===== src/rtl/sample_packer.sv =====
// Packs SAMPLES ticked samples of sample_in into one wide word and
// offers it through a one-word valid/ready output register.
module sample_packer #(
  parameter int SAMPLE_W = 8,
  parameter int SAMPLES  = 8,
  parameter int DIV_W    = 16
) (
  input  logic                           fastclk,
  input  logic                           reset,
  input  logic                           enable,
  input  logic [DIV_W-1:0]               div_count,
  input  logic [SAMPLE_W-1:0]            sample_in,
  output logic [SAMPLE_W*SAMPLES-1:0]    out,
  output logic                           out_valid,
  input  logic                           out_ready,
  output logic                           overflow,
  output logic [$clog2(SAMPLES+1)-1:0]   fill_level
);

  localparam int WORD_W = SAMPLE_W * SAMPLES;
  localparam int FL_W   = $clog2(SAMPLES + 1);
  localparam logic [FL_W-1:0] LAST = FL_W'(SAMPLES - 1);

  logic [DIV_W-1:0]  div_q, div_d;
  logic [FL_W-1:0]   fill_q, fill_d;
  logic [WORD_W-1:0] buf_q, buf_d;
  logic [WORD_W-1:0] out_q, out_d;
  logic              vld_q, vld_d;
  logic              ovf_q, ovf_d;

  logic              tick;
  logic              done;
  logic              accept;
  logic              load;
  logic [WORD_W-1:0] word;

  always_comb begin
    tick   = enable && (div_q == div_count);
    done   = tick && (fill_q == LAST);
    accept = vld_q && out_ready;
    load   = done && (!vld_q || out_ready);

    // Counter only clears on a match, so a lowered divider wraps first.
    div_d = div_q + DIV_W'(1);
    if (!enable || tick) begin
      div_d = '0;
    end

    word = buf_q;
    word[(SAMPLES-1)*SAMPLE_W +: SAMPLE_W] = sample_in;

    buf_d  = buf_q;
    fill_d = fill_q;
    if (tick) begin
      for (int k = 0; k < SAMPLES; k++) begin
        if (fill_q == FL_W'(k)) begin
          buf_d[k*SAMPLE_W +: SAMPLE_W] = sample_in;
        end
      end
      fill_d = done ? '0 : fill_q + FL_W'(1);
    end

    out_d = load ? word : out_q;

    vld_d = vld_q;
    if (load) begin
      vld_d = 1'b1;
    end else if (accept) begin
      vld_d = 1'b0;
    end

    ovf_d = ovf_q | (done & vld_q & ~out_ready);
  end

  always_ff @(posedge fastclk) begin
    if (reset) begin
      div_q  <= '0;
      fill_q <= '0;
      buf_q  <= '0;
      out_q  <= '0;
      vld_q  <= 1'b0;
      ovf_q  <= 1'b0;
    end else begin
      div_q  <= div_d;
      fill_q <= fill_d;
      buf_q  <= buf_d;
      out_q  <= out_d;
      vld_q  <= vld_d;
      ovf_q  <= ovf_d;
    end
  end

  assign out        = out_q;
  assign out_valid  = vld_q;
  assign overflow   = ovf_q;
  assign fill_level = fill_q;

endmodule


===== config.mk =====
export PLATFORM = ihp-sg13g2
export DESIGN_NAME = sample_packer
export DESIGN_NICKNAME = d
export VERILOG_FILES = /design/src/rtl/sample_packer.sv
export SDC_FILE = /design/constraint.sdc
export NUM_CORES = 1
export LEC_CHECK = 0
export ABC_AREA = 1
export BUFFER_PORTS_ARGS = -buffer_cell sg13g2_buf_2
export CAP_MARGIN = 20
export CORE_MARGIN = 24
export CORE_UTILIZATION = 50
export DETAILED_ROUTE_END_ITERATION = 6
export MAX_ROUTING_LAYER = Metal4
export PLACE_DENSITY = 0.73
export SLEW_MARGIN = 0
export SYNTH_ARGS = -nofsm -noshare
export SYNTH_HDL_FRONTEND = slang
export SYNTH_SLANG_ARGS = --single-unit

===== constraint.sdc =====
create_clock -name fastclk -period 3.9 [get_ports fastclk]
set_input_delay 0.78 -clock fastclk [delete_from_list [all_inputs] [get_ports fastclk]]
set_output_delay 0.78 -clock fastclk [all_outputs]
set_load 0.005 [all_outputs]

# Word level (Yosys, flattened, before mapping)
# Index checks and enable logic that the tools add are counted.
dict set report word_totals {
  reg_bits 142
  inputBits 28
  out_inout_bits 70
  elab_cells 47
}
dict set report op_classes {
  n_addsub 2
  eq_ne 8
  muxes 3
  bitwise_logic 4
  n_reduce_logical 18
}
# operator n
set op_table {}
lappend op_table {{adder 16 x 1 -> 16 bit (second input constant)} 1}
lappend op_table {{== test 16 bit} 1}
lappend op_table {{== test 4 x 3 -> 1 bit (second input constant)} 4}
lappend op_table {{AND reduction 2 bit} 7}
lappend op_table {{== test 4 x 2 -> 1 bit (second input constant)} 2}
lappend op_table {{adder 4 x 1 -> 4 bit (second input constant)} 1}
lappend op_table {{== test 4 x 1 -> 1 bit (second input constant)} 1}
lappend op_table {{logical AND 1 bit} 4}
lappend op_table {{logical NOT 4 bit} 1}
lappend op_table {{two-way mux 4 bit} 1}
lappend op_table {{AND 1 bit} 2}
lappend op_table {{logical NOT 1 bit} 2}
lappend op_table {{logical OR 1 bit} 2}
lappend op_table {{two-way mux 1 bit} 2}
lappend op_table {{nonzero test 2 bit} 1}
lappend op_table {{OR reduction 2 bit} 1}
lappend op_table {{NOT 1 bit} 1}
lappend op_table {{bitwise OR 1 bit} 1}

# Logic depth before layout (Yosys ltp)
# Gate-level depths: netlist (run 1).
dict set report logic_depth {
  depth_word 6
  depth_mapped 14
  depth_no_buf 11
}

# Least setup slack after synthesis (run 1)
# OpenSTA, ideal clock, no wires.
dict set report synth_timing {
  path_kind {input port to flip-flop}
  from {in div_count[9]}
  to {reg out_q[10], in the netlist out[10]}
  setup_ps 126
  arrival_time_ps 1751
  required_ps 3774
  setup_slack_ps 2023
  path_stages 13
  path_buffers 3
  path_cell_list {inv_1 -> nor2_1 -> nor2_1 -> nand3b_1 -> nor2_1 -> nand4_1 -> nor3_2 -> nand3_1 -> buf_1 -> buf_4 -> buf_2 -> nand2_1 -> a21oi_1}
}
dict set report synth_between {
  elab_chain_cells 4
}
# element line_no
set synth_rtl {}
lappend synth_rtl {{start: declaration} 11} ;# input logic [DIV_W-1:0] div_count,
lappend synth_rtl {{== test 16 bit} 38} ;# tick = enable && (div_q == div_count);
lappend synth_rtl {{logical AND 1 bit} 38}
lappend synth_rtl {{logical AND 1 bit} 39} ;# done = tick && (fill_q == LAST);
lappend synth_rtl {{logical AND 1 bit} 41} ;# load = done && (!vld_q || out_ready);
lappend synth_rtl {{end signal: assignment} 87} ;# out_q <= out_d;
lappend synth_rtl {{end: declaration} 27} ;# logic [WORD_W-1:0] out_q, out_d;
# Every way passes these cells.
# A chain may end at the register's enable or synchronous reset.

# Worst setup path after layout (run 1)
dict set report layout_timing {
  from {in div_count[9]}
  to {reg out_q[36], in the netlist out[36]}
}
# Same word-level chain as after synthesis.

==> impl_metrics.yaml, run 1 <==
outcome:
  status: "finished, violations left"
  violations: "max-fanout violations"
detailed_routing:
  vias: 5825
  drt_iter0_markers: 332
  drt_first_pass_iters: 4
  wl_metal4_um: 614
  wl_metal2_um: 13300
  wl_metal3_um: 11400
  antenna_left: 0
  routed_wl_um: 25300
  wl_per_cell_um: 24.1
  via_per_inst: 5.55
  drc: 0
hold_path:
  hold_class: "flip-flop to flip-flop"
  whs_path_depth: 2
  hold_end: "buf_q[14]"
  min_from: "buf_q[14]"
clock_tree:
  cts_resized: 0
  cts_buffers: 49
  clock-sinks: 142
  path_clk_slew_ns: 0.03
  clkLatencyLatePin_ns: 0.37
  clk_path_buf_depth: 3
  cts.hold.buffers_added: 0
  cts-root-buf: "buf_8"
  cts_max_level: 5
  cts_tree: "built"
  postCtsSetupBuffers: 0
floorplanning:
  fp.coreArea_sq_um: 23500
  row_count: 40
  fp.dieW_um: 204
  die_area_sq_um: 41600
  start_util: 0.517
  taps: 0
  ioPinCount: 98
  die_h_um: 204
cells_and_area:
  syn2layout_area_growth_pct: 28.7
  drive_above_1_share: 0.156
  nets: 1066
  antenna_cells: 0
yosys:
  ys_types: 26
  ys_warn_count: 1
  synth_top_area_share: 0.573
  synth_flop_cell: "dfrbpq_1"
  synthTopCellsByCount: "dfrbpq_1, a21oi_1, nor2_1"
  yosysSeqAreaShare: 0.573
  synth.most_common_cell: "dfrbpq_1"
  syn_area_sq_um: 12100
  yosysTopAreaCell: "dfrbpq_1"
  synth_seq_cells: 142
  syn_avg_cell_area_sq_um: 16.4
  synthCells: 742
  synth_area_leaders: "dfrbpq_1, a21oi_1, nand4_1"
critical_path:
  critPathLaunchType: "input pin"
  cp.required_ns: 4.14
  rr_startpoint: "div_q[12]"
  crit_path_max_fanout: 8
  reg2reg_to: "out[36]"
  r2r_cells: 14
  critPathKind: "input pin to flip-flop"
  crit_arrival_ns: 2.49
  r2r_slack_ns: 1.87
  endpoint_kind: "flip-flop"
sta:
  fin_tns_setup_ns: 0
  post-route-period-util: 0.578
  drv_fanout: 1
  hold_violations: 0
  rsz0062_at_grt: "false"
  maxSlewViolCount: 0
  finalCriticalPeriod_ns: 2.25
  slew_headroom: 0.855
  finalWorstSetupSlack_ns: 1.65
  tightest_slew_ns: 0.363
  setup_viol: 0
  timing.fmax_ghz: 0.444
  finClkSkew_ns: 0.00695
power_and_ir_drop:
  seq_power_share: 0.521
  p_sw_uw: 578
  peakVddDrop_uv: 4190
  power_density_nw_per_um2: 243
  power_leakage_uw: 0.572
  p_int_uw: 3220
  p_comb_frac: 0.017
  swShare: 0.152
  clkPwrFrac: 0.462
place:
  dp.final_hpwl_um: 18900
  preCtsSetupSlack_ns: 1.27
  globalplace.congestion: 0.664
  io_buffers: 97
global_routing:
  grt_pass1_vias: 6097
  grt_pass1_wl_um: 40200
  grt.overflow.total: 0
  grt_antenna_before_repair: 0
  grt_max_degree: 17
  track_usage: 0.115
run:
  cap_violations: 0
[placed cells by master, fill, tap and decap left out]
cell      count
nor3_2        4
a221oi_1      2
buf_2        99
a21oi_1     128
nor2b_1       5
buf_8        33
nand3b_1      2
buf_16       16
buf_1        72
nor2_1       95
nand2_2       9
inv_16        1
a21o_1        1
nand2b_1      4
o21ai_1       8
nor2b_2       1
tiehi       142
inv_1        46
inv_2         1
nand2_1      81
dfrbpq_1    142
xnor2_1       5
nor3_1       74
nand4_1      71
nand3_1       6
a22oi_1       2
[metal layers]
layer   vias up  part of all wire  track usage
Metal5        -                 0            -
Metal4        0             0.024     0.000422
Metal3       96              0.45        0.132
Metal2     2599              0.53        0.206
Metal1     3130                 -            -
[stage by stage]
| stage | hold WS, ns | utilization | instances | instance area (sq um) | total power (uW) |
|---|---|---|---|---|---|
| 2_1_floorplan | 0.265 | - | 883 | 13200 | 2030 |
| 3_3_place_gp | 0.274 | 0.598 | 987 | 14100 | 2050 |
| 3_5_place_dp | 0.277 | 0.598 | 987 | 14100 | 2050 |
| 4_1_cts | 0.284 | 0.665 | 1050 | 15600 | 3810 |
| 5_1_grt | 0.298 | 0.665 | 1050 | 15600 | 3890 |
| 6_report | 0.284 | 0.665 | 1050 | 15600 | 3790 |
[power by group through the flow]
stage | clock network [uW] | registers [uW] | logic (uW)
floorplan | 0 | 1990 | 38.9
finish | 1750 | 1980 | 64.7
detailed placement | 0 | 1990 | 62.1
global placement | 0 | 1990 | 62.2
CTS | 1770 | 1970 | 62.4
global route | 1850 | 1970 | 73.6
[worst max path at each step]
| stage | slack, ns | start | end |
|---|---|---|---|
| after floorplan | 2.02 | div_count[9] | out[10] |
| after CTS | 1.65 | div_count[9] | out[8] |
| final | 1.65 | div_count[9] | out[36] |
| after detailed placement | 1.27 | div_count[9] | out[8] |
| after global placement | 1.30 | div_count[12] | out[29] |
| after global routing | 1.43 | div_count[9] | out[36] |
[cell families after synthesis]
group,Yosys count,share of synthesized area
other,1,0.000597
and+or+nand+nor,352,0.252
xor gates and xnor gates,5,0.00597
AOI/OAI and AO/OA,141,0.107
DFF,142,0.573
buffers and inverters,101,0.0623
[sequential cells by signal, indices dropped and copies added (netlist names)]
name and count:
overflow 1, div_q 16, fill_level 4, out 64
out_valid 1, buf_q 56
[final cells by class]
class	count	area (sq um)
fillers	1210	7880
multi-input cells	498	4430
clock buffers	49	1500
repair buffers	171	1420
tie cells	142	1030
inverters	34	216
clock inverters	14	76.2
flip-flops and latches	142	6960
[critical path: stages]
cell      delay (ns)
buf_2           0.06
inv_1           0.03
nor2_1          0.04
nor2_1          0.08
nand3b_1        0.10
nor2_1          0.07
nand4_1         0.19
nor3_2          0.14
buf_1           0.18
buf_1           0.16
buf_1           0.17
buf_1           0.21
nand4_1         0.18
a21oi_1         0.11
No activity file was read; power rests on OpenSTA's default activity.
==> inputs of run 2 (changes only) <==
- PLACE_DENSITY: 0.73 -> 0.76
- clock period: 3.9 -> 1.95 ns (I/O delays scaled with it)
==> run 2 against run 1 <==
Net effect:
- the run still ends with max-fanout violations unresolved
- utilization rose by 0.76 points
- clock power rose by 100%
- register-to-register slack got worse by 1.7 ns
- die area did not move
- flip-flop and latch count did not move
- cell area rose by 1.1%
- critical path type is now flip-flop to flip-flop
- critical endpoint is now div_q[15]
==> impl_metrics.yaml, run 2 (synthesis gave the netlist of run 1 again) <==
sta:
  rsz0062_at_grt: "false"
  drv_fanout: 1
  fin_tns_setup_ns: 0
  hold_violations: 0
  setup_viol: 0
  finalCriticalPeriod_ns: 1.76
  post-route-period-util: 0.901
  fin_hold_ws_ns: 0.261
  timing.fmax_ghz: 0.569
  maxSlewViolCount: 0
  finClkSkew_ns: 0.00407
  slew_headroom: 0.877
  tightest_slew_ns: 0.307
detailed_routing:
  vias: 5880
  via_per_inst: 5.52
  wl_metal3_um: 11600
  wl_metal4_um: 549
  drt_first_pass_iters: 4
  drt_iter0_markers: 284
  wl_per_cell_um: 24.1
  wl_metal2_um: 13500
  antenna_left: 0
  routed_wl_um: 25600
  drc: 0
power_and_ir_drop:
  finalPower_uw: 7590
  swShare: 0.152
  p_int_uw: 6430
  seq_power_share: 0.521
  p_comb_frac: 0.017
  power_density_nw_per_um2: 480
  clkPwrFrac: 0.462
  p_sw_uw: 1160
  peakVddDrop_uv: 15300
  power_leakage_uw: 0.570
critical_path:
  crit_family: "simple AND/OR/NAND/NOR gates"
  path_cells: "inv_16 > nor3_2 > nand4_1 > nor3_2 > nand4_1 > nor3_2 > nand2_2 > nand2_2 > nor2b_2"
  critPathLaunchType: "flip-flop"
  cpMostUsedCell: "nor3_2"
  crit_slowest_cell: "dfrbpq_1"
  crit_buf_inv: 1
  slowest_delay_ns: 0.30
  crit_arrival_ns: 2.01
  crit_path_max_fanout: 5
  endpoint_kind: "flip-flop"
  cp.required_ns: 2.20
  critPathKind: "flip-flop to flip-flop"
hold_path:
  hold_class: "input pin to flip-flop"
clock_tree:
  clk_path_buf_depth: 3
  path_clk_slew_ns: 0.03
  cts.hold.buffers_added: 0
  cts_max_level: 5
  cts_buffers: 49
  cts_tree: "built"
  clkLatencyLatePin_ns: 0.37
  clock-sinks: 142
  cts-root-buf: "buf_8"
cells_and_area:
  largest_reg_flops: 64
  design_area_sq_um: 15800
  final-instance-count-excl-fill: 1065
  drive_above_1_share: 0.167
  nets: 1081
  final_cell_mix: "dfrbpq_1, tiehi, a21oi_1"
  syn2layout_area_growth_pct: 30.2
  antenna_cells: 0
floorplanning:
  taps: 0
  start_util: 0.517
  row_count: 40
  fp.dieW_um: 204
  die_area_sq_um: 41600
  fp.coreArea_sq_um: 23500
  ioPinCount: 98
  die_h_um: 204
global_routing:
  grt_pass1_wl_um: 40800
  grt_antenna_before_repair: 0
  grt_max_degree: 17
  grt.overflow.total: 0
  track_usage: 0.117
  grt_pass1_vias: 6220
place:
  post_dp_cell_area_sq_um: 14200
  io_buffers: 97
  dp.final_hpwl_um: 19300
  globalplace.congestion: 0.658
  dp_cells: 1000
outcome:
  violations: "max-fanout violations"
  status: "finished, violations left"
run:
  cap_violations: 0
[run 2: routing by layer]
metal / track usage / vias to the layer above / share of wire
Metal1: - / 3161 / -
Metal4: 0.00127 / 0 / 0.021
Metal3: 0.137 / 75 / 0.45
Metal5: - / - / 0
Metal2: 0.206 / 2644 / 0.53
[run 2: area by class of cell]
cell class / instances / area [sq um]
Sequential cell: 142 / 6960
Timing Repair Buffer: 186 / 1600
Multi-Input combinational cell: 498 / 4430
Clock buffer: 49 / 1500
Clock inverter: 14 / 76.2
Tie cell: 142 / 1030
Inverter: 34 / 216
Fill cell: 1167 / 7700
[run 2: worst reg2reg max path: cells and delay by family (launching register included)]
family                 cells  stage delay (ns)
buffers and inverters      1             0.05
flip-flops                 1             0.30
AND/OR/NAND/NOR            8             1.29
[run 2: worst paths after layout]
path	start	endpoint	slack, ns	depth (start not counted)
worst min register to register	buf_q[9]	buf_q[9]	0.28	2
worst max register to register	div_q[2]	div_q[15]	0.19	9
worst max-delay path	div_q[2]	div_q[15]	0.19	9
worst min-delay path	out_ready	overflow	0.26	4
[run 2: power by group through the flow]
stage | registers [uW] | logic (uW) | clock network [uW]
final | 3950 | 131 | 3510
after detailed placement | 3980 | 124 | 0
after floorplan | 3980 | 77.8 | 0
after global routing | 3950 | 150 | 3680
after global placement | 3980 | 124 | 0
after CTS | 3950 | 125 | 3540
[run 2: stage by stage]
step	utilization	worst slack [ns]
3_3_place_gp	0.603	0.110
2_1_floorplan	-	0.463
4_1_cts	0.672	0.0243
5_1_grt	0.672	0.0141
3_5_place_dp	0.604	-0.213
6_report	0.672	0.193
[run 2: repair_timing]
item | in CTS | in global routing
pin swaps | 1 | 2
setup buffers | 1 | 2
gates resized for setup | 0 | 3
setup endpoints to repair | 2 | 11
gates cloned | 0 | 0
==> inputs of run 3 (changes only) <==
==> constraint.sdc (replaced) <==
create_clock -name fastclk -period 1.95 [get_ports fastclk]
set_input_delay 0.195 -clock fastclk [delete_from_list [all_inputs] [get_ports fastclk]]
set_output_delay 0.195 -clock fastclk [all_outputs]
set_load 0.005 [all_outputs]
==> run 3 against run 2 <==
Net effect:
- the flow still finishes with violations (max-fanout violations)
- largest power group unchanged
- flip-flop and latch count stayed put
- global-route usage is 0.23 points lower
- via count is 1.5% higher
- critical endpoint is now out[36]
==> impl_metrics.yaml, run 3 (synthesis gave the netlist of run 1 again) <==
hold_path:
  hold_class: "input pin to flip-flop"
  hold_end: "overflow"
  whs_path_depth: 4
  min_from: "out_ready"
place:
  dp_cells: 999
  io_buffers: 97
  post_dp_cell_area_sq_um: 14100
  globalplace.congestion: 0.663
  dp.final_hpwl_um: 19300
  preCtsSetupSlack_ns: 0.148
cells_and_area:
  design_area_sq_um: 15700
  multi_input_area_sq_um: 4430
  nets: 1079
  regArea_sq_um: 6960
  nFillCells: 1175
  final-instance-count-excl-fill: 1063
  antenna_cells: 0
  syn2layout_area_growth_pct: 29.6
  final_cell_mix: "dfrbpq_1, tiehi, a21oi_1"
  largest_reg_flops: 64
  drive_above_1_share: 0.158
global_routing:
  grt_pass1_wl_um: 40200
  use_metal2: 0.206
  grt_max_degree: 17
  top_usage_layer: "Metal2"
  globalRoutemetal4Util: 0.000949
  grt_pass1_vias: 6092
  track_usage: 0.114
  grtUsagemetal3: 0.132
  grt.overflow.total: 0
  grt_antenna_before_repair: 0
run:
  cap_violations: 0
clock_tree:
  cts_buffers: 49
  clkLatencyLatePin_ns: 0.37
  path_clk_slew_ns: 0.02
  clock-sinks: 142
  cts_tree: "built"
  cts-root-buf: "buf_8"
  cts_max_level: 5
  cts.hold.buffers_added: 0
  clk_path_buf_depth: 3
detailed_routing:
  vias: 5969
  drt_first_pass_iters: 5
  drc: 0
  via_per_inst: 5.62
  routed_wl_um: 25600
  drt_iter0_markers: 280
  antenna_left: 0
  wl_per_cell_um: 24.1
critical_path:
  r2r_slack_ns: 0.15
  reg2reg_to: "out[36]"
  cp.required_ns: 2.19
  crit_path_max_fanout: 8
  critPathLaunchType: "flip-flop"
  crit_arrival_ns: 2.04
  critPathKind: "flip-flop to flip-flop"
  rr_startpoint: "div_q[12]"
  r2r_cells: 14
  endpoint_kind: "flip-flop"
floorplanning:
  row_count: 40
  start_util: 0.517
  die_h_um: 204
  die_area_sq_um: 41600
  fp.dieW_um: 204
  fp.coreArea_sq_um: 23500
  taps: 0
  ioPinCount: 98
sta:
  maxSlewViolCount: 0
  hold_violations: 0
  setup_viol: 0
  rsz0062_at_grt: "false"
  timing.fmax_ghz: 0.555
  slew_headroom: 0.873
  finalCriticalPeriod_ns: 1.80
  fin_tns_setup_ns: 0
  finalWorstSetupSlack_ns: 0.148
  finClkSkew_ns: 0.00517
  tightest_slew_ns: 0.318
  drv_fanout: 1
  post-route-period-util: 0.924
power_and_ir_drop:
  power_leakage_uw: 0.569
  power_density_nw_per_um2: 482
  peakVddDrop_uv: 9780
outcome:
  violations: "max-fanout violations"
  status: "finished, violations left"
[run 3: worst max-delay path by stage]
| stage | end | slack, ns | start | cells after the start |
|---|---|---|---|---|
| 3_5_place_dp | out[36] | 0.15 | div_count[12] | 13 |
| 3_3_place_gp | buf_q[49] | 0.21 | div_q[2] | 11 |
| 5_1_grt | out[36] | 0.003 | div_q[12] | 14 |
| 4_1_cts | out[36] | 0.17 | div_q[12] | 13 |
| 2_1_floorplan | div_q[15] | 0.55 | div_q[2] | 9 |
| 6_report | out[36] | 0.15 | div_q[12] | 14 |
[run 3: layout make-up]
type | count | area share
clock buffer | 49 | 0.0956
clock inverter | 14 | 0.00484
inverter | 34 | 0.0137
multi-input combinational | 498 | 0.282
sequential | 142 | 0.442
tie | 142 | 0.0655
timing repair buffer | 184 | 0.0969
[run 3: worst max-delay path: stages, from the launching register on]
cell	delay, ns
dfrbpq_1	0.18
inv_2	0.05
nand2_1	0.05
inv_1	0.04
nor2_1	0.06
nand3b_1	0.09
nor2_1	0.09
nand4_1	0.15
buf_4	0.12
nor3_2	0.12
buf_2	0.17
buf_2	0.14
buf_1	0.17
nand4_1	0.14
a21oi_1	0.10
[run 3: metrics by stage]
stage          hold slack [ns]   util  power (uW)
6_report                0.0869  0.669        7580
3_5_place_dp             0.278  0.601        4110
5_1_grt                 0.0791  0.669        7760
4_1_cts                 0.0740  0.669        7600
3_3_place_gp             0.277  0.601        4110
2_1_floorplan            0.265      -        4060
[run 3: timing repair]
item / in CTS / in global routing
gates resized for setup: 0 / 1
endpoints found under the setup margin: 0 / 8
setup buffers: 0 / 1
[run 3: layer usage]
layer	vias up	wire, um
Metal5	-	0
Metal1	3169	-
Metal4	0	676
Metal2	2678	13400
Metal3	122	11500
[run 3: where the power goes]
part	internal, uW	total (uW)	switching [uW]
logic	31.8	131	99.2
registers	3950	3950	1.82
clock network	2450	3500	1050
